<file path="src/rtl/phys_reg_freelist.sv">
// phys_reg_freelist: circular FIFO of free physical registers.
//
// Rename pulls up to two registers per cycle from the head; retire returns up to two
// registers per cycle at the tail. Grants are decided on the pre-edge count only, so
// registers freed in a cycle become allocatable on the following cycle.
//
// Optional feature macro: FREELIST_CHECK_EN
//   defined   : a NUM_PHYS-bit free bitmap catches double frees, overflow frees and
//               duplicate retire pairs; offenders are dropped and set sticky fl_err.
//   undefined : no bitmap, fl_err tied 0, double frees accepted, overflow still dropped.
//
// Ports:
//   clk, rst_n            clock (rising edge), asynchronous active-low reset
//   alloc_n               registers requested by rename (0..2; 3 acts as 2)
//   alloc_gnt             request granted this cycle (combinational, all-or-nothing)
//   alloc_p_1, alloc_p_2  peek of entry[head], entry[head+1]
//   rt_flag_1/fp_i_1      retire slot 1 free request
//   rt_flag_2/fp_i_2      retire slot 2 free request
//   free_count            registers currently free (0..DEPTH)
//   fl_empty, fl_full     free_count == 0 / free_count == DEPTH
//   fl_err                sticky checker error
module phys_reg_freelist #(
  parameter int unsigned NUM_PHYS = 64,
  parameter int unsigned NUM_ARCH = 32,
  parameter int unsigned PW       = 6
) (
  input  logic          clk,
  input  logic          rst_n,
  input  logic [1:0]    alloc_n,
  output logic          alloc_gnt,
  output logic [PW-1:0] alloc_p_1,
  output logic [PW-1:0] alloc_p_2,
  input  logic          rt_flag_1,
  input  logic [PW-1:0] fp_i_1,
  input  logic          rt_flag_2,
  input  logic [PW-1:0] fp_i_2,
  output logic [PW-1:0] free_count,
  output logic          fl_empty,
  output logic          fl_full,
  output logic          fl_err
);

  localparam int unsigned DEPTH = NUM_PHYS - NUM_ARCH;
  localparam int unsigned AW    = $clog2(DEPTH);

  logic [PW-1:0] entry_q [DEPTH];
  logic [AW-1:0] head_q, head_d;
  logic [AW-1:0] tail_q, tail_d;
  logic [PW-1:0] count_q, count_d;

  logic [1:0]    eff_n;
  logic [PW-1:0] dec;
  logic [PW-1:0] base;
  logic          vld_1, vld_2;
  logic          cand_1, cand_2;
  logic          acc_1, acc_2;
  logic          ovf_1, ovf_2;
  logic          dbl_1, dbl_2, dup;

  always_comb begin
    eff_n     = (alloc_n == 2'd3) ? 2'd2 : alloc_n;
    // Gate with reset so the grant stays low while the list is held in reset.
    alloc_gnt = rst_n && (eff_n != 2'd0) && (PW'(eff_n) <= count_q);
    alloc_p_1 = entry_q[head_q];
    alloc_p_2 = entry_q[head_q + AW'(1)];
    dec       = alloc_gnt ? PW'(eff_n) : '0;
    base      = count_q - dec;
  end

  // p0 backs x0 and is never recycled.
  assign vld_1 = rt_flag_1 && (fp_i_1 != '0);
  assign vld_2 = rt_flag_2 && (fp_i_2 != '0);

`ifdef FREELIST_CHECK_EN
  logic [NUM_PHYS-1:0] map_q, map_d;
  logic                err_q, err_d;

  assign dbl_1 = vld_1 && map_q[fp_i_1];
  assign dbl_2 = vld_2 && map_q[fp_i_2];
  assign dup   = vld_1 && vld_2 && (fp_i_1 == fp_i_2);
`else
  assign dbl_1 = 1'b0;
  assign dbl_2 = 1'b0;
  assign dup   = 1'b0;
`endif

  always_comb begin
    cand_1  = vld_1 && !dbl_1;
    cand_2  = vld_2 && !dbl_2 && !dup;
    // Overflow is judged against the post-allocation count, slot 1 first.
    acc_1   = cand_1 && (base < PW'(DEPTH));
    acc_2   = cand_2 && ((base + PW'(acc_1)) < PW'(DEPTH));
    ovf_1   = cand_1 && !acc_1;
    ovf_2   = cand_2 && !acc_2;
    head_d  = head_q + AW'(dec);
    tail_d  = tail_q + AW'(acc_1) + AW'(acc_2);
    count_d = base + PW'(acc_1) + PW'(acc_2);
  end

  always_ff @(posedge clk or negedge rst_n) begin
    if (!rst_n) begin
      for (int i = 0; i < DEPTH; i++) begin
        entry_q[i] <= PW'(NUM_ARCH + i);
      end
      head_q  <= '0;
      tail_q  <= '0;
      count_q <= PW'(DEPTH);
    end else begin
      if (acc_1) begin
        entry_q[tail_q] <= fp_i_1;
      end
      if (acc_2) begin
        entry_q[tail_q + AW'(acc_1)] <= fp_i_2;
      end
      head_q  <= head_d;
      tail_q  <= tail_d;
      count_q <= count_d;
    end
  end

`ifdef FREELIST_CHECK_EN
  always_comb begin
    map_d = map_q;
    if (alloc_gnt) begin
      map_d[alloc_p_1] = 1'b0;
      if (eff_n == 2'd2) begin
        map_d[alloc_p_2] = 1'b0;
      end
    end
    if (acc_1) begin
      map_d[fp_i_1] = 1'b1;
    end
    if (acc_2) begin
      map_d[fp_i_2] = 1'b1;
    end
    err_d = err_q | dbl_1 | dbl_2 | dup | ovf_1 | ovf_2;
  end

  always_ff @(posedge clk or negedge rst_n) begin
    if (!rst_n) begin
      for (int i = 0; i < NUM_PHYS; i++) begin
        map_q[i] <= (i >= NUM_ARCH);
      end
      err_q <= 1'b0;
    end else begin
      map_q <= map_d;
      err_q <= err_d;
      if (dbl_1)        $display("freelist: double free of p%0d", fp_i_1);
      if (dbl_2)        $display("freelist: double free of p%0d", fp_i_2);
      if (dup && !dbl_2) $display("freelist: duplicate retire pair p%0d", fp_i_2);
      if (ovf_1)        $display("freelist: overflow free of p%0d", fp_i_1);
      if (ovf_2)        $display("freelist: overflow free of p%0d", fp_i_2);
    end
  end

  assign fl_err = err_q;
`else
  assign fl_err = 1'b0;
`endif

  assign free_count = count_q;
  assign fl_empty   = (count_q == '0);
  assign fl_full    = (count_q == PW'(DEPTH));

endmodule
</file>
<file path="config.mk">
export PLATFORM = asap7
export DESIGN_NAME = phys_reg_freelist
export DESIGN_NICKNAME = d
export VERILOG_FILES = /design/src/rtl/phys_reg_freelist.sv
export SDC_FILE = /design/constraint.sdc
export NUM_CORES = 1
export LEC_CHECK = 0
export BUFFER_PORTS_ARGS = -buffer_cell BUFx2_ASAP7_75t_R
export CAP_MARGIN = 10
export CORE_MARGIN = 1.5
export CORE_UTILIZATION = 55
export CORNER = TC
export DETAILED_ROUTE_END_ITERATION = 8
export HOLD_SLACK_MARGIN = 15.0
export PLACE_DENSITY = 0.74
export SYNTH_ARGS = -nofsm -noshare
export SYNTH_HDL_FRONTEND = slang
export SYNTH_SLANG_ARGS = --single-unit
</file>
<file path="constraint.sdc">
# times in ps, capacitances in fF
create_clock -name clk -period 720 [get_ports clk]
set_input_delay 72 -clock clk [delete_from_list [all_inputs] [get_ports clk]]
set_output_delay 72 -clock clk [all_outputs]
set_load 2 [all_outputs]
</file>
<file path="asap7_excerpts/config.mk">
# Excerpt of asap7/config.mk
# The design's config.mk overrides what is set with ?=.
export DONT_USE_CELLS          = *x1p*_ASAP7* *xp*_ASAP7*
export DONT_USE_CELLS          += SDF* ICG*
export MIN_ROUTING_LAYER       ?= M2
export MIN_CLK_ROUTING_LAYER   ?= M4
export MAX_ROUTING_LAYER       ?= M7
</file>
<file path="asap7_excerpts/tech.lef">
# Excerpt of asap7/lef/asap7_tech_1x_201209.lef
LAYER M2
  TYPE ROUTING ;
  DIRECTION HORIZONTAL ;
  WIDTH 0.018 ;
  PITCH 0.045 0.036 ;
END M2
LAYER M3
  TYPE ROUTING ;
  DIRECTION VERTICAL ;
  PITCH 0.036 ;
  WIDTH 0.018 ;
END M3
LAYER M4
  TYPE ROUTING ;
  DIRECTION HORIZONTAL ;
  PITCH 0.048 ;
  WIDTH 0.024 ;
END M4
LAYER M5
  TYPE ROUTING ;
  DIRECTION VERTICAL ;
  PITCH 0.048 ;
  WIDTH 0.024 ;
END M5
LAYER M6
  TYPE ROUTING ;
  DIRECTION HORIZONTAL ;
  PITCH 0.064 ;
  WIDTH 0.032 ;
END M6
LAYER M7
  TYPE ROUTING ;
  DIRECTION VERTICAL ;
  PITCH 0.064 ;
  WIDTH 0.032 ;
  TYPE ROUTING ;
  DIRECTION VERTICAL ;
END M7
# Excerpt of asap7/lef/asap7sc7p5t_28_R_1x_220121a.lef
SITE asap7sc7p5t
  CLASS CORE ;
  SIZE 0.054 BY 0.270 ;
END asap7sc7p5t
</file>
<file path="asap7_excerpts/setRC.tcl">
# Excerpt of asap7/setRC.tcl
# Resistance in kohm and capacitance in fF, per um of wire. Final timing uses extracted values instead.
set_layer_rc -layer M2 -resistance 4.62311E-02 -capacitance 1.84542E-01
set_layer_rc -layer M3 -resistance 3.63251E-02 -capacitance 1.53955E-01
set_layer_rc -layer M4 -resistance 2.03083E-02 -capacitance 1.89434E-01
set_layer_rc -layer M5 -resistance 1.93005E-02 -capacitance 1.71593E-01
set_layer_rc -layer M6 -resistance 1.18619E-02 -capacitance 1.76146E-01
set_layer_rc -layer M7 -resistance 1.25311E-02 -capacitance 1.47030E-01
set_wire_rc -signal -resistance 3.23151E-02 -capacitance 1.73323E-01
set_wire_rc -clock -resistance 5.13971E-02 -capacitance 1.44549E-01
</file>
<file path="asap7_excerpts/cells.lib">
/* Excerpt of the cell library that the flow read, with its values unchanged. It holds, for a
   selection of cell families, the type with the most instances after synthesis (run 1). Some cells
   of the worst setup path after synthesis (run 1) are included. Some of that path's arcs have their
   delay table, with only the index points near the path's slews and loads. Of an arc's conditions,
   only those that set its delay on the path are kept. The other tables are samples, cut to their
   first index points. All files have the units and conditions of the first. Everything else is left
   out. */
/* asap7/lib/NLDM/asap7sc7p5t_INVBUF_RVT_TT_nldm_220122.lib.gz */
library (asap7sc7p5t_INVBUF_RVT_TT_nldm_211120) {
  delay_model : table_lookup;
  capacitive_load_unit (1,ff);
  leakage_power_unit : "1pW";
  time_unit : "1ps";
  voltage_unit : "1V";
  input_threshold_pct_fall : 50;
  input_threshold_pct_rise : 50;
  nom_temperature : 25;
  nom_voltage : 0.7;
  output_threshold_pct_fall : 50;
  output_threshold_pct_rise : 50;
  slew_lower_threshold_pct_fall : 10;
  slew_lower_threshold_pct_rise : 10;
  slew_upper_threshold_pct_fall : 90;
  slew_upper_threshold_pct_rise : 90;
  operating_conditions (PVT_0P7V_25C) {
    process : 1;
    temperature : 25;
    voltage : 0.7;
  }
  cell (BUFx2_ASAP7_75t_R) {
    area : 0.0729;
    leakage_power () {
      value : 136.426;
    }
    pin (Y) {
      direction : output;
      function : "A";
      max_capacitance : 92.16;
    }
    pin (A) {
      direction : input;
      capacitance : 0.534279;
      rise_capacitance : 0.534279;
      fall_capacitance : 0.53423;
    }
  }
}
/* asap7/lib/NLDM/asap7sc7p5t_OA_RVT_TT_nldm_211120.lib.gz */
library (asap7sc7p5t_OA_RVT_TT_nldm_211120) {
  lu_table_template (delay_template_7x7_x1) {
    variable_1 : input_net_transition;
    variable_2 : total_output_net_capacitance;
  }
  power_lut_template (power_template_7x7_x1) {
    variable_1 : input_transition_time;
    variable_2 : total_output_net_capacitance;
  }
  cell (OA211x2_ASAP7_75t_R) {
    area : 0.11664;
    leakage_power () {
      value : 158.446;
    }
    pin (Y) {
      direction : output;
      function : "(A1 * B * C) + (A2 * B * C)";
      max_capacitance : 92.16;
      timing () {
        related_pin : "C";
        timing_sense : positive_unate;
        timing_type : combinational;
        when : "(A1 * A2 * B)";
        cell_fall (delay_template_7x7_x1) {
          index_1 ("20, 40");
          index_2 ("1.44, 2.88");
          values ( \
            "42.104, 46.1781", \
            "49.774, 53.8421" \
          );
        }
      }
      internal_power () {
        related_pin : "C";
        when : "(!A1 * A2 * B)";
        rise_power (power_template_7x7_x1) {
          index_1 ("5, 10, 20");
          index_2 ("1.44, 2.88, 5.76");
          values ( \
            "0.182451, 0.188444, 0.196101", \
            "0.18054, 0.186668, 0.194851", \
            "0.179179, 0.184837, 0.192528" \
          );
        }
      }
    }
    pin (A1) {
      direction : input;
      capacitance : 0.488092;
      rise_capacitance : 0.483123;
      fall_capacitance : 0.488092;
    }
    pin (A2) {
      direction : input;
      capacitance : 0.516908;
      rise_capacitance : 0.516651;
      fall_capacitance : 0.516908;
    }
    pin (B) {
      direction : input;
      capacitance : 0.393812;
      rise_capacitance : 0.393812;
      fall_capacitance : 0.387549;
    }
    pin (C) {
      direction : input;
      capacitance : 0.404454;
      rise_capacitance : 0.404454;
      fall_capacitance : 0.395856;
    }
  }
}
/* asap7/lib/NLDM/asap7sc7p5t_SEQ_RVT_TT_nldm_220123.lib */
library (asap7sc7p5t_SEQ_RVT_TT_nldm_220123) {
  lu_table_template (delay_template_7x7) {
    variable_1 : input_net_transition;
    variable_2 : total_output_net_capacitance;
  }
  power_lut_template (passive_power_template_7x1) {
    variable_1 : input_transition_time;
  }
  cell (DFFASRHQNx1_ASAP7_75t_R) {
    area : 0.37908;
    leakage_power () {
      value : 288.555;
    }
    pin (QN) {
      direction : output;
      function : "IQN";
      max_capacitance : 46.08;
      timing () {
        related_pin : "CLK";
        timing_sense : non_unate;
        timing_type : rising_edge;
        cell_fall (delay_template_7x7) {
          index_1 ("5, 10");
          index_2 ("2.88, 5.76, 11.52");
          values ( \
            "67.2161, 80.6453, 102.26", \
            "68.9454, 82.3745, 103.994" \
          );
        }
      }
    }
    pin (CLK) {
      direction : input;
      capacitance : 0.462899;
      rise_capacitance : 0.462899;
      fall_capacitance : 0.461096;
      internal_power () {
        when : "(!D * !RESETN * !SETN * !QN)";
        rise_power (passive_power_template_7x1) {
          index_1 ("5, 10, 20");
          values ( \
            "0.267014, 0.264108, 0.259228" \
          );
        }
      }
    }
    pin (D) {
      direction : input;
      capacitance : 0.561679;
      rise_capacitance : 0.561679;
      fall_capacitance : 0.558755;
    }
    pin (RESETN) {
      direction : input;
      capacitance : 0.73979;
      rise_capacitance : 0.73979;
      fall_capacitance : 0.737324;
    }
    pin (SETN) {
      direction : input;
      capacitance : 1.07945;
      rise_capacitance : 1.07724;
      fall_capacitance : 1.07945;
    }
    ff (IQN,IQNN) {
      clear : "!SETN";
      clocked_on : "CLK";
      next_state : "!D";
      preset : "!RESETN";
    }
  }
}
/* asap7/lib/NLDM/asap7sc7p5t_SIMPLE_RVT_TT_nldm_211120.lib.gz */
library (asap7sc7p5t_SIMPLE_RVT_TT_nldm_211120) {
  lu_table_template (delay_template_7x7_x1) {
    variable_1 : input_net_transition;
    variable_2 : total_output_net_capacitance;
  }
  cell (AND4x1_ASAP7_75t_R) {
    area : 0.10206;
    pin (Y) {
      direction : output;
      function : "(A * B * C * D)";
      max_capacitance : 46.08;
      timing () {
        related_pin : "B";
        timing_sense : positive_unate;
        timing_type : combinational;
        cell_rise (delay_template_7x7_x1) {
          index_1 ("40, 80, 160, 320");
          index_2 ("1.44, 2.88, 5.76");
          values ( \
            "39.8292, 46.6872, 59.0501", \
            "46.3338, 53.5603, 66.1227", \
            "55.6198, 62.8849, 75.5051", \
            "69.4905, 77.0431, 90.1199" \
          );
        }
      }
    }
    pin (A) {
      direction : input;
      capacitance : 0.59462;
      rise_capacitance : 0.593463;
      fall_capacitance : 0.59462;
    }
    pin (B) {
      direction : input;
      capacitance : 0.552521;
      rise_capacitance : 0.552521;
      fall_capacitance : 0.541169;
    }
    pin (C) {
      direction : input;
      capacitance : 0.549304;
      rise_capacitance : 0.549304;
      fall_capacitance : 0.53609;
    }
    pin (D) {
      direction : input;
      capacitance : 0.567779;
      rise_capacitance : 0.567779;
      fall_capacitance : 0.554802;
    }
  }
  cell (NAND2x1_ASAP7_75t_R) {
    area : 0.08748;
    leakage_power () {
      value : 91.2355;
    }
    pin (Y) {
      direction : output;
      function : "(!A) + (!B)";
      max_capacitance : 46.08;
    }
    pin (A) {
      direction : input;
      capacitance : 0.990183;
      rise_capacitance : 0.990183;
      fall_capacitance : 0.953971;
    }
    pin (B) {
      direction : input;
      capacitance : 0.990331;
      rise_capacitance : 0.988843;
      fall_capacitance : 0.990331;
    }
  }
  cell (NOR2x1_ASAP7_75t_R) {
    area : 0.08748;
    leakage_power () {
      value : 82.0628;
    }
    pin (Y) {
      direction : output;
      function : "(!A * !B)";
      max_capacitance : 46.08;
    }
    pin (A) {
      direction : input;
      capacitance : 1.00136;
      rise_capacitance : 0.963743;
      fall_capacitance : 1.00136;
    }
    pin (B) {
      direction : input;
      capacitance : 1.01718;
      rise_capacitance : 1.01718;
      fall_capacitance : 1.01471;
    }
  }
  cell (OR3x1_ASAP7_75t_R) {
    area : 0.08748;
    pin (Y) {
      direction : output;
      function : "(A) + (B) + (C)";
      max_capacitance : 46.08;
      timing () {
        related_pin : "C";
        timing_sense : positive_unate;
        timing_type : combinational;
        cell_fall (delay_template_7x7_x1) {
          index_1 ("10, 20, 40");
          index_2 ("1.44, 2.88, 5.76");
          values ( \
            "32.6708, 38.621, 48.8835", \
            "34.7543, 40.6799, 50.9759", \
            "38.4776, 44.4442, 54.7112" \
          );
        }
      }
    }
    pin (A) {
      direction : input;
      capacitance : 0.591509;
      rise_capacitance : 0.591509;
      fall_capacitance : 0.589412;
    }
    pin (B) {
      direction : input;
      capacitance : 0.553062;
      rise_capacitance : 0.541743;
      fall_capacitance : 0.553062;
    }
    pin (C) {
      direction : input;
      capacitance : 0.553348;
      rise_capacitance : 0.540973;
      fall_capacitance : 0.553348;
    }
  }
}
</file>
Yosys cells after proc, flatten, opt, wreduce, memory -nomap -nowiden
Cells that the tools add are included.
Widths: inputs -> output; s select.
Word-level totals
  register bits: 208
  bits in latches: 0
  bits in writable memories: 0
  ROM bits: 0
  output and inout bits: 22
  memories kept: 0
Cells by class
  add/sub/neg operators: 7
  multiply operators: 0
  divide/modulo/power cells: 0
  $lt $le $gt $ge: 9
  equal/unequal tests: 2
  shift operators: 0
  muxes and demuxes: 16
  bitwise logic cells: 4
  reduce and logical (&&, ||, !) cells: 12
Operator list (count)
  $bwmux 192: 2
  $mux 192: 2
  $bmux 6 s5: 2
  $demux 6 s5: 2
  $mux 6: 6
  $ge 6x6->1 const B: 4
  $not 5->6: 4
  $add 6x1->6: 2
  $lt 6x1->1 const B: 2
  $lt 6x6->1 const B: 2
  $reduce_bool 6->1: 2
  $add 5x1->5: 2
  $logic_and 1x1->1: 8
  $eq 6x6->1 const B: 1
  $le 2x6->1: 1
  $logic_not 6->1: 1
  $sub 6x2->6: 1
  $add 5x1->5 const B: 1
  $add 5x2->5: 1
  $mux 2: 2
  $eq 2x2->1 const B: 1
  $reduce_bool 2->1: 1

Logic depth before layout (Yosys ltp)
Gate-level depths: netlist (run 1).
  depth after elaboration: 17
  depth in mapped cells: 13

Worst setup path after synthesis (run 1)
Ideal clock, no wire load.
  path kind: register to register
  start point: reg count_q[2], in the netlist free_count[2]
  end point: reg entry_q[90] in the netlist's numbering
  arrival time: 524.2 ps
  required time: 691.6 ps
  path slack: 167.3 ps
  stages on the path, launching flop included: 13
  path buffers: 1
  cell sequence: DFFASRHQNx1 > AND3x1 > AND3x1 > OR3x1 > FAx1 > AND4x1 > OA221x2 > NAND3x1 > AO22x1 > BUFx6f > OR3x1 > OA211x2 > AOI21x1
Between the ends
  cells in the longest elaborated chain, start to end: 14
RTL lines
  from (decl): line 49  | logic [PW-1:0] count_q, count_d;
  from (signal assigned): line 107  | count_q <= PW'(DEPTH);
  from (signal assigned): line 117  | count_q <= count_d;
  $le 2x6->1: line 63  | alloc_gnt = rst_n && (eff_n != 2'd0) && (PW'(eff_n) <= count_q);
  $logic_and 1x1->1: line 63
  $mux 2: line 66  | dec = alloc_gnt ? PW'(eff_n) : '0;
  $sub 6x2->6 (*): line 67  | base = count_q - dec;
  $lt 6x6->1: line 91  | acc_1 = cand_1 && (base < PW'(DEPTH));
  $logic_and 1x1->1: line 91
  $add 5x1->5: line 113  | entry_q[tail_q + AW'(acc_1)] <= fp_i_2;
  $not 5->6 (implied by the code): line 113
  $ge 6x6->1 (implied by the code) / $lt 6x1->1 (equally long branches): line 113
  $logic_and 1x1->1 (implied by the code): line 113
  $mux 6 (implied by the code): line 113
  $demux 6 s5: line 113
  $bwmux 192: line 113
  $mux 192 (*): line 112  | if (acc_2) begin
  to (signal, indexed assignment): line 103  | entry_q[i] <= PW'(NUM_ARCH + i);
  to (signal, indexed assignment): line 110  | entry_q[tail_q] <= fp_i_1;
  to (signal, indexed assignment): line 113
  to (decl): line 46  | logic [PW-1:0] entry_q [DEPTH];
Mark *: on every way between the ends. The rest lies on a longest branch, timed or not.

Worst setup path in the final report (run 1)
  start point: reg count_q[3], in the netlist free_count[3]
  end point: reg entry_q[9] in the netlist's numbering
Same word-level chain as after synthesis.

The excerpt's cells in the synthesized netlist (run 1)
Instances and area
  OA211x2: count 209, area of all instances 24.378 µm²
  DFFASRHQNx1: count 208, area of all instances 78.849 µm²
  NAND2x1: count 187, area of all instances 16.359 µm²
  BUFx2: count 153, area of all instances 11.154 µm²
  NOR2x1: count 142, area of all instances 12.422 µm²
  OR3x1: count 87, area of all instances 7.611 µm²
  AND4x1: count 4, area of all instances 0.408 µm²
  other types (37): count 793, area of all instances 81.590 µm²
  total: count 1783, area of all instances 232.770 µm²

Worst setup path after synthesis (run 1), arc by arc
Ideal clock, no wire load.
Launch
  path kind: register to register
  clock arrival at the launching flip-flop: 0.0 ps
Arcs
  DFFASRHQNx1: timing arc CLK -> QN, transitions rise -> fall, input slew 0.0 ps, fanout 7, load capacitance 4.06 fF, arc delay 71.0 ps
  AND3x1: timing arc C -> Y, transitions fall -> fall, input slew 45.7 ps, fanout 4, load capacitance 3.04 fF, arc delay 35.5 ps
  AND3x1: timing arc C -> Y, transitions fall -> fall, input slew 23.8 ps, fanout 6, load capacitance 4.49 fF, arc delay 34.5 ps
  OR3x1: timing arc C -> Y, transitions fall -> fall, input slew 33.0 ps, fanout 2, load capacitance 3.99 fF, arc delay 47.1 ps
  FAx1: timing arc B -> CON, transitions fall -> rise, input slew 33.4 ps, fanout 7, load capacitance 4.75 fF, arc delay 61.4 ps
  AND4x1: timing arc B -> Y, transitions rise -> rise, input slew 100.9 ps, fanout 2, load capacitance 1.45 fF, arc delay 48.8 ps
  OA221x2: timing arc A2 -> Y, transitions rise -> rise, input slew 22.7 ps, fanout 9, load capacitance 7.11 fF, arc delay 38.2 ps
  NAND3x1: timing arc A -> Y, transitions rise -> fall, input slew 36.0 ps, fanout 10, load capacitance 6.89 fF, arc delay 34.1 ps
  AO22x1: timing arc B2 -> Y, transitions fall -> fall, input slew 50.4 ps, fanout 1, load capacitance 1.20 fF, arc delay 38.9 ps
  BUFx6f: timing arc A -> Y, transitions fall -> fall, input slew 15.3 ps, fanout 8, load capacitance 7.02 fF, arc delay 22.6 ps
  OR3x1: timing arc C -> Y, transitions fall -> fall, input slew 12.7 ps, fanout 6, load capacitance 2.38 fF, arc delay 37.1 ps
  OA211x2: timing arc C -> Y, transitions fall -> fall, input slew 23.4 ps, fanout 1, load capacitance 1.13 fF, arc delay 42.5 ps
  AOI21x1: timing arc B -> Y, transitions fall -> rise, input slew 14.5 ps, fanout 1, load capacitance 0.56 fF, arc delay 12.5 ps
End of the path
  arrival time: 524.2 ps
  required time: 691.6 ps
  path slack: 167.3 ps

==> run_results.csv, run 1 <==
group,metric,value,unit
cts,cts.sinks,208,
cts,tritoncts,"built",
sta,slew_headroom,21.6,%
synthesis,synth_xor_area_share,1.52,%
routing,wire_per_inst,3.21,um
setup_path,crit_type,"reg -> reg",
routing,vias,19398,
synthesis,synth-compound-area-share,33.9,%
power_and_ir_drop,p_per_area,9560,nW/um^2
cts,clkSlewWorstSetupHoldPaths,16,ps
setup_path,arrival,765,ps
sta,post-route-min-period,684,ps
grt,grt_pass1_vias,16341,
setup_path,worstPathMaxFanout,35,
sta,skew,8.54,ps
sta,finalSetupTns,0,ps
cells_and_area,antennaDiodeCount,0,
sta,fmax,1460,MHz
synthesis,syn-instance-count,1783,
setup_path,endpoint_kind,"register",
cts,clockBufferDepth,3,
synthesis,yosys_warnings,1,
floorplanning,die_w,23.6,um
synthesis,ys_seq_elements,208,
floorplanning,die-area,556,sq um
placement,hpwl,4.40,mm
synthesis,syn_area,233,sq um
grt,grtUsageTotal,13.9,%
routing,vias_per_cell,9.29,
cts,root_buffer,"BUFx4",
grt,grt_max_degree,150,
routing,m4WireLength,1.31,mm
synthesis,dominantRegCellSynth,"DFFASRHQNx1",
synthesis,synthDistinctLibCells,44,
floorplanning,ios,40,
routing,drcViolationCount,0,
placement,port_buffers,38,
cells_and_area,fin_util,59.4,%
cells_and_area,nets,1937,
grt,grt_overflow_total,0,
sta,fin_crit_sh,95.0,%
power_and_ir_drop,leakage,0.189,uW
sta,worst_pin_slew,251,ps
floorplanning,start_util,56.0,%
routing,m3_length,3.18,mm
synthesis,synth_comb_area_leader,"compound AO/OA/AOI/OAI gates",
worst_hold_path,hold_class,"in -> reg",
routing,finalWirelength,6.71,mm
cells_and_area,nFillCells,2246,
setup_path,critPathLaunchType,"register",
sta,hold_viol_final,0,
sta,setup_violations,0,
synthesis,yosysSeqAreaShare,33.9,%
cells_and_area,drive_gt1_share,31.5,%
routing,ant_nets,0,
grt,grt_first_pass_wirelength,9.78,mm
synthesis,synth-adder-area-share,0.345,%
routing,m2_length,2.03,mm
run_status,outcome,"completed",
synthesis,synth.avg_cell_area,0.131,sq um
cts,clk_latency,103,ps
floorplanning,die_h,23.6,um
routing,drtIter0Drc,833,
setup_path,required,802,ps
placement,gp_congestion,0.628,
synthesis,synth-simple-area-share,22.7,%
power_and_ir_drop,peakVddDrop,4.94,mV
cts,cts_setup_buffers,0,
cts,numCtsBuffers,26,
cells_and_area,area_growth,6.03,%
floorplanning,row_count,75,
sta,slew_viol_final,0,
floorplanning,core,416,sq um
routing,firstDrtPassIters,8,
sta,rsz0062_at_grt,"false",
cts,htree_num_levels,1,
run,maxCapViolCount,0,
synthesis,async_flop_share,100,%
==> flip-flops by register name (all words and copies together) (netlist names) <==
signal      cells
entry_q       192
free_count      6
head_q          5
tail_q          5
==> final timing paths <==
check                      cells past startpoint  slack, ps     startpoint      endpoint
max                                           13         36  free_count[3]    entry_q[9]
min                                            4         28      rt_flag_2     tail_q[0]
max reg2reg                                   13         36  free_count[3]    entry_q[9]
min reg2reg                                    2         78    entry_q[86]   entry_q[86]
max in group asynchronous                      5        528          rst_n  entry_q[103]
min in group asynchronous                      4         31          rst_n   entry_q[93]
==> cells in the mapped netlist, types with 2 or more instances <==
cell	number	area share, %
AND2x2	54	2.0
AND3x1	57	2.1
AND3x2	2	0.088
AND4x1	4	0.18
AO21x1	80	3.0
AO21x2	2	0.088
AO221x1	114	7.1
AO222x2	5	0.38
AO22x1	2	0.11
AO31x2	2	0.20
AOI21x1	95	4.8
BUFx2	153	4.8
BUFx3	11	0.41
BUFx6f	3	0.19
DFFASRHQNx1	208	34
FAx1	2	0.18
INVx1	114	2.1
MAJx2	3	0.17
NAND2x1	187	7.0
NAND2x2	10	0.63
NAND3x1	3	0.21
NOR2x1	142	5.3
NOR2x2	2	0.13
NOR3x1	4	0.28
OA211x2	209	10
OA21x2	144	6.3
OA222x2	4	0.30
OA22x2	4	0.25
OAI21x1	9	0.45
OR2x2	25	0.94
OR3x1	87	3.3
OR4x1	9	0.39
XNOR2x2	22	1.5
==> layout by cell type (no fill, tap or decap), types with 3 or more instances in the layout <==
| master | Yosys | layout |
|---|---|---|
| OA211x2 | 209 | 209 |
| DFFASRHQNx1 | 208 | 208 |
| TIEHIx1 | 1 | 208 |
| NAND2x1 | 187 | 187 |
| OA21x2 | 144 | 144 |
| NOR2x1 | 142 | 141 |
| AO221x1 | 114 | 114 |
| INVx1 | 114 | 112 |
| AOI21x1 | 95 | 95 |
| OR3x1 | 87 | 87 |
| AO21x1 | 80 | 80 |
| AND3x1 | 57 | 57 |
| AND2x2 | 54 | 54 |
| BUFx2 | 153 | 47 |
| BUFx8 | 0 | 33 |
| OR2x2 | 25 | 25 |
| XNOR2x2 | 22 | 22 |
| BUFx3 | 11 | 21 |
| NAND2x2 | 10 | 10 |
| OAI21x1 | 9 | 9 |
| OR4x1 | 9 | 9 |
| INVx3 | 0 | 5 |
| AO222x2 | 5 | 5 |
| AND4x1 | 4 | 4 |
| OA22x2 | 4 | 4 |
| OA222x2 | 4 | 4 |
| NOR3x1 | 4 | 4 |
| BUFx10 | 0 | 4 |
| MAJx2 | 3 | 3 |
| NAND3x1 | 3 | 3 |
| NOR2x2 | 2 | 3 |
| BUFx4 | 0 | 3 |
==> cells by family (layout without fill, tap and decap cells) <==
family	Yosys count	in the layout
adder cells (fa/ha/maj)	5	5
buffers and inverters	283	230
AND/OR/NAND/NOR	588	588
flip-flops	208	208
XOR/XNOR	22	22
other	2	209
AO/OA/AOI/OAI	675	675
==> area by class of cell <==
class                      instances  area, sq um  share of cell area, %
multi-input combinational       1290          136                   55.2
sequential                       208         78.8                   31.9
tie                              209         9.14                   3.70
clock buffer                      44         6.82                   2.76
timing repair buffer              67         6.07                   2.46
inverter                         115         5.09                   2.06
tap                              150         4.37                   1.77
clock inverter                     4        0.292                  0.118
==> timing repair <==
action,CTS,global route
hold endpoints to repair,22,5
gates resized for setup,0,1
hold buffers,2,1
setup endpoints to repair,0,18
==> report_power, final <==
| group | switching [uW] | leakage, uW | internal (uW) | total [uW] |
|---|---|---|---|---|
| clock network | 132 | 0.00940 | 179 | 312 |
| registers | 113 | 0.0407 | 496 | 609 |
| logic | 738 | 0.139 | 701 | 1440 |
| total | 984 | 0.189 | 1380 | 2360 |
==> metrics by stage <==
step                cell area [sq um]  cells  worst slack, ps  hold WS [ps]  total power, uW
global route                      247   2087             17.8          22.1             2420
CTS                               246   2085             23.5          23.6             2330
detailed placement                239   2035             25.2          76.5             2020
global placement                  239   2035             39.2          76.8             2010
finish                            247   2087             36.3          27.7             2360
floorplan                         242   1990              167          45.3             1820
==> worst max-delay path, stage by stage, from the launching register on <==
cell	delay (ps)
DFFASRHQNx1	80
AND3x1	49
AND3x1	48
OR3x1	40
FAx1	26
BUFx3	30
AND4x1	24
OA221x2	40
BUFx3	41
AND2x2	51
AOI21x1	45
NOR2x2	79
NAND2x2	55
OA21x2	32
==> routing by layer <==
| layer | vias to the layer above | share of wire [%] | track usage, % |
|---|---|---|---|
| M1 | 6475 | - | - |
| M3 | 2084 | 47 | 27.6 |
| M7 | - | 0.13 | 0.171 |
| M2 | 10660 | 30 | 32.8 |
| M5 | 8 | 2.4 | 2.33 |
| M4 | 169 | 20 | 5.50 |
| M6 | 2 | 0.12 | 0 |
Note: power is estimated with default switching activity, not from simulation.
==> run 2: changes to the inputs <==
- CTS_BUF_LIST: not set -> BUFx8_ASAP7_75t_R BUFx16f_ASAP7_75t_R
==> run 2 against run 1 <==
Sequential share of layout area is essentially flat. Final cell count is essentially flat. Clock skew down 3.2 ps. Largest cell class unchanged. Largest power group unchanged. Die area did not move.
==> run_results.csv, run 2 (same netlist as run 1, synthesis figures left out) <==
group,metric,value,unit
run_status,outcome,"completed",
grt,grt_overflow_total,0,
placement,gp_congestion,0.628,
setup_path,critPathLaunchType,"register",
floorplanning,core,416,sq um
cells_and_area,nFillCells,2244,
sta,slew_viol_final,0,
setup_path,arrival,747,ps
sta,rsz0062_at_grt,"false",
grt,grt_max_degree,150,
cts,root_buffer,"BUFx8",
routing,ant_nets,0,
routing,drcViolationCount,0,
setup_path,r2r_slack,37,ps
setup_path,path_delay_family,"simple AND/OR/NAND/NOR gates",
sta,setup_violations,0,
power_and_ir_drop,leakage,0.189,uW
cells_and_area,ff_latch_area,78.8,sq um
cts,tritoncts,"built",
cells_and_area,antennaDiodeCount,0,
cts,clkSlewWorstSetupHoldPaths,16,ps
cells_and_area,mostFrequentLayoutCells,"OA211x2, DFFASRHQNx1, TIEHIx1",
routing,firstDrtPassIters,5,
sta,worst_pin_slew,266,ps
sta,slew_headroom,16.8,%
grt,grtUsageTotal,13.9,%
worst_hold_path,hold_class,"in -> async",
placement,port_buffers,38,
routing,drtIter0Drc,764,
setup_path,worstPathMaxFanout,35,
sta,finalSetupTns,0,ps
sta,skew,5.29,ps
sta,post-route-min-period,683,ps
run,maxCapViolCount,0,
cts,numCtsBuffers,26,
cells_and_area,area_growth,5.88,%
power_and_ir_drop,p_per_area,9540,nW/um^2
floorplanning,die-area,556,sq um
cells_and_area,top_register,"entry_q",
floorplanning,die_h,23.6,um
sta,fin_crit_sh,94.8,%
routing,finalWirelength,6.68,mm
setup_path,required,784,ps
grt,grt_first_pass_wirelength,9.77,mm
routing,vias_per_cell,9.19,
setup_path,crit_chain,"AND3x1 > AND3x1 > OR3x1 > FAx1 > BUFx3 > AND4x1 > OA221x2 > BUFx3 > AND2x2 > AOI21x1 > NOR2x2 > NAND2x2 > OA21x2",
setup_path,reg2reg_depth,13,
floorplanning,start_util,56.0,%
cells_and_area,drive_gt1_share,31.1,%
routing,vias,19180,
cells_and_area,largest_register_ffs,192,
setup_path,crit_cells,13,
floorplanning,ios,40,
setup_path,cp_slowest_cell,"DFFASRHQNx1",
cells_and_area,nets,1936,
sta,hold_viol_final,0,
cells_and_area,final_common_cell,"OA211x2",
floorplanning,die_w,23.6,um
placement,hpwl,4.40,mm
setup_path,endpoint_kind,"register",
cts,clk_latency,84,ps
sta,fmax,1460,MHz
floorplanning,row_count,75,
cts,clockBufferDepth,3,
power_and_ir_drop,peakVddDrop,4.80,mV
cells_and_area,multi_input_area,136,sq um
setup_path,cpPeakStageDelay,80,ps
cts,cts.sinks,208,
setup_path,crit_type,"reg -> reg",
setup_path,crit_buf_inv,2,
cts,htree_num_levels,1,
setup_path,rr_startpoint,"free_count[3]",
setup_path,timing.rr.end,"entry_q[9]",
grt,grt_pass1_vias,16319,
routing,wire_per_inst,3.20,um
power_and_ir_drop,power.total,2350,uW
## run 2: cell types whose count changed in the layout (fill, tap and decap cells not counted), sizes merged
| cell | change |
|---|---|
| BUF | -10 |
| INV | +9 |
## run 2: per-layer routing
metal	vias up	GRT usage, %	routed length (um)
M4	173	5.44	1320
M3	2118	27.6	3180
M6	0	0	9
M5	10	2.46	167
M7	-	0	0
M1	6473	-	-
M2	10406	32.8	2000
## run 2: cell type report
| cell class | instances | area share, % |
|---|---|---|
| clock inverter | 13 | 0.290 |
| clock buffer | 35 | 2.48 |
| sequential | 208 | 32.0 |
| inverter | 115 | 2.06 |
| multi-input combinational | 1290 | 55.3 |
| tie | 209 | 3.71 |
| tap | 150 | 1.77 |
| timing repair buffer | 66 | 2.43 |
## run 2: worst max path at each step
stage	start	to	slack, ps
6_report	free_count[3]	entry_q[9]	37
5_1_grt	free_count[2]	entry_q[136]	18
4_1_cts	free_count[2]	entry_q[123]	25
3_5_place_dp	rst_n	entry_q[26]	25
3_3_place_gp	rst_n	entry_q[27]	39
2_1_floorplan	free_count[2]	entry_q[90]	167
## run 2: worst register-to-register path: cells and delay by family (launching register included)
family                     cells  stage delay (ps)
and+or+nand+nor                7              365
AOI/OAI and AO/OA              3              119
DFF                            1               80
buffers and inverters          2               72
adders and majority gates      1               27
## run 2: where the power goes
group          internal, uW  switching (uW)  total [uW]
clock network           168             132         300
logic                   701             739        1440
registers               496             114         609
total                  1370             985        2350
## run 2: timing repair
action / 4_1_cts / 5_1_grt
hold endpoints to repair: 22 / 0
resized for setup: 0 / 1
hold buffers: 2 / 0
endpoints found under the setup margin: 0 / 18
setup buffers: 0 / 0
## run 2: per-stage QoR
step	instances	setup slack, ps	utilization, %	hold slack [ps]	instance area (sq um)
CTS	2085	25.1	59.2	41.3	246
detailed placement	2035	25.2	57.5	76.5	239
finish	2086	37.1	59.3	31.5	246
global placement	2035	39.2	57.5	76.8	239
global route	2086	17.9	59.3	29.7	246
floorplan	1990	167	-	45.3	242
==> run 3: changes to the inputs <==
- PLACE_DENSITY: 0.74 -> 0.71
==> run 3 against run 2 <==
Wire length increased by 1.6%. Worst setup slack improved by 13 ps. Via count grew 0.41%. Critical path type is now reg -> out. Sequential cell count did not move. Critical endpoint is now alloc_p_1[0].
==> run_results.csv, run 3 (same netlist as run 1, synthesis figures left out) <==
group,metric,value,unit
run_status,outcome,"completed",
placement,hpwl,4.49,mm
setup_path,critPathLaunchType,"register",
sta,rsz0062_at_grt,"false",
sta,slew_viol_final,0,
sta,worst_hold_slack,38.5,ps
grt,grt_pass1_vias,16319,
cts,root_buffer,"BUFx8",
routing,firstDrtPassIters,5,
floorplanning,start_util,56.0,%
grt,grt_max_degree,93,
setup_path,crit_buf_inv,3,
placement,gp_congestion,0.628,
cts,htree_num_levels,1,
cts,tritoncts,"built",
setup_path,required,648,ps
setup_path,crit_chain,"BUFx6f > NAND2x1 > INVx1 > AO21x1 > AO221x1 > OA211x2 > OR3x1 > OA21x2 > BUFx2",
setup_path,worstPathMaxFanout,92,
sta,worst_pin_slew,252,ps
cells_and_area,drive_gt1_share,30.8,%
setup_path,path_delay_family,"simple AND/OR/NAND/NOR gates",
setup_path,arrival,598,ps
routing,finalWirelength,6.79,mm
cts,clkSlewWorstSetupHoldPaths,16,ps
cells_and_area,top_register,"entry_q",
cts,cts_setup_buffers,0,
power_and_ir_drop,p_per_area,9520,nW/um^2
routing,drcViolationCount,0,
sta,skew,5.49,ps
grt,grt_overflow_total,0,
sta,finalSetupTns,0,ps
cells_and_area,largest_register_ffs,192,
cells_and_area,antennaDiodeCount,0,
floorplanning,row_count,75,
floorplanning,die-area,556,sq um
power_and_ir_drop,peakVddDrop,3.48,mV
run,maxCapViolCount,0,
setup_path,cpPeakStageDelay,104,ps
sta,slew_headroom,21.2,%
cells_and_area,nets,1935,
cells_and_area,area_growth,5.39,%
power_and_ir_drop,leakage,0.187,uW
cts,cts.sinks,208,
sta,fin_crit_sh,93.0,%
cells_and_area,mostFrequentLayoutCells,"OA211x2, DFFASRHQNx1, TIEHIx1",
floorplanning,die_h,23.6,um
placement,port_buffers,38,
cts,hold_buffers,2,
grt,grtUsageTotal,14.2,%
cts,cts_resized,0,
cells_and_area,final_common_cell,"OA211x2",
cts,clockBufferDepth,3,
sta,fmax,1490,MHz
setup_path,crit_type,"reg -> out",
routing,vias,19258,
floorplanning,die_w,23.6,um
cts,numCtsBuffers,27,
setup_path,endpoint_kind,"output pin",
sta,post-route-min-period,670,ps
grt,grt_first_pass_wirelength,9.88,mm
setup_path,cp_slowest_cell,"NAND2x1",
routing,wire_per_inst,3.26,um
cts,clk_latency,86,ps
routing,vias_per_cell,9.25,
sta,setup_violations,0,
floorplanning,core,416,sq um
floorplanning,ios,40,
worst_hold_path,hold_class,"in -> async",
sta,hold_viol_final,0,
routing,ant_nets,0,
routing,drtIter0Drc,827,
## run 3: cell count changes in the layout (fill, tap and decap cells not counted), sizes merged
cell and delta:
INV +2, BUF -5
## run 3: layout make-up
type                       count  area (sq um)
clock buffer                  32          5.60
timing repair buffer          64          5.41
tie                          209          9.14
sequential                   208          78.8
fill                        2320           170
tap                          150          4.37
clock inverter                15         0.744
inverter                     115          5.09
multi-input combinational   1290           136
## run 3: worst paths after layout
path | cells after the start | endpoint | slack, ps | from
max reg2reg | 12 | entry_q[30] | 51 | free_count[2]
min | 3 | entry_q[86] | 39 | rst_n
min reg2reg | 2 | entry_q[171] | 77 | entry_q[171]
max in group asynchronous | 4 | entry_q[135] | 408 | rst_n
max | 9 | alloc_p_1[0] | 50 | head_q[0]
min in group clk | 4 | head_q[1] | 46 | alloc_n[1]
## run 3: metal layers
layer	part of all wire [%]	wire length, um	global-route usage [%]	vias up
M1	-	-	-	6469
M4	18	1240	4.12	154
M6	0.10	7	0	0
M5	2.5	167	2.40	6
M7	0	0	0	-
M3	48	3250	28.2	2022
M2	31	2130	34.6	10607
## run 3: report_power, final
group          internal, uW  switching, uW  total [uW]
Sequential              496            114         611
Clock                   154            132         286
Combinational           701            738        1440
Total                  1350            984        2340
## run 3: through the flow
step	utilization, %	area, sq um	setup WS, ps	instances	total power (uW)
after floorplan	-	242	167	1990	1820
after global placement	57.5	239	77.7	2034	2010
after detailed placement	57.5	239	70.0	2034	2030
after CTS	59.0	245	64.2	2083	2310
after global routing	59.0	245	30.4	2083	2390
final	59.0	245	50.1	2083	2340
## run 3: worst register-to-register path: cells and delay by family, from the launching register on
| family | cells | stage delay (ps) |
|---|---|---|
| DFF | 1 | 80 |
| buffers and inverters | 2 | 81 |
| AOI/OAI and AO/OA | 3 | 133 |
| and+or+nand+nor | 6 | 326 |
| adders and majority gates | 1 | 30 |
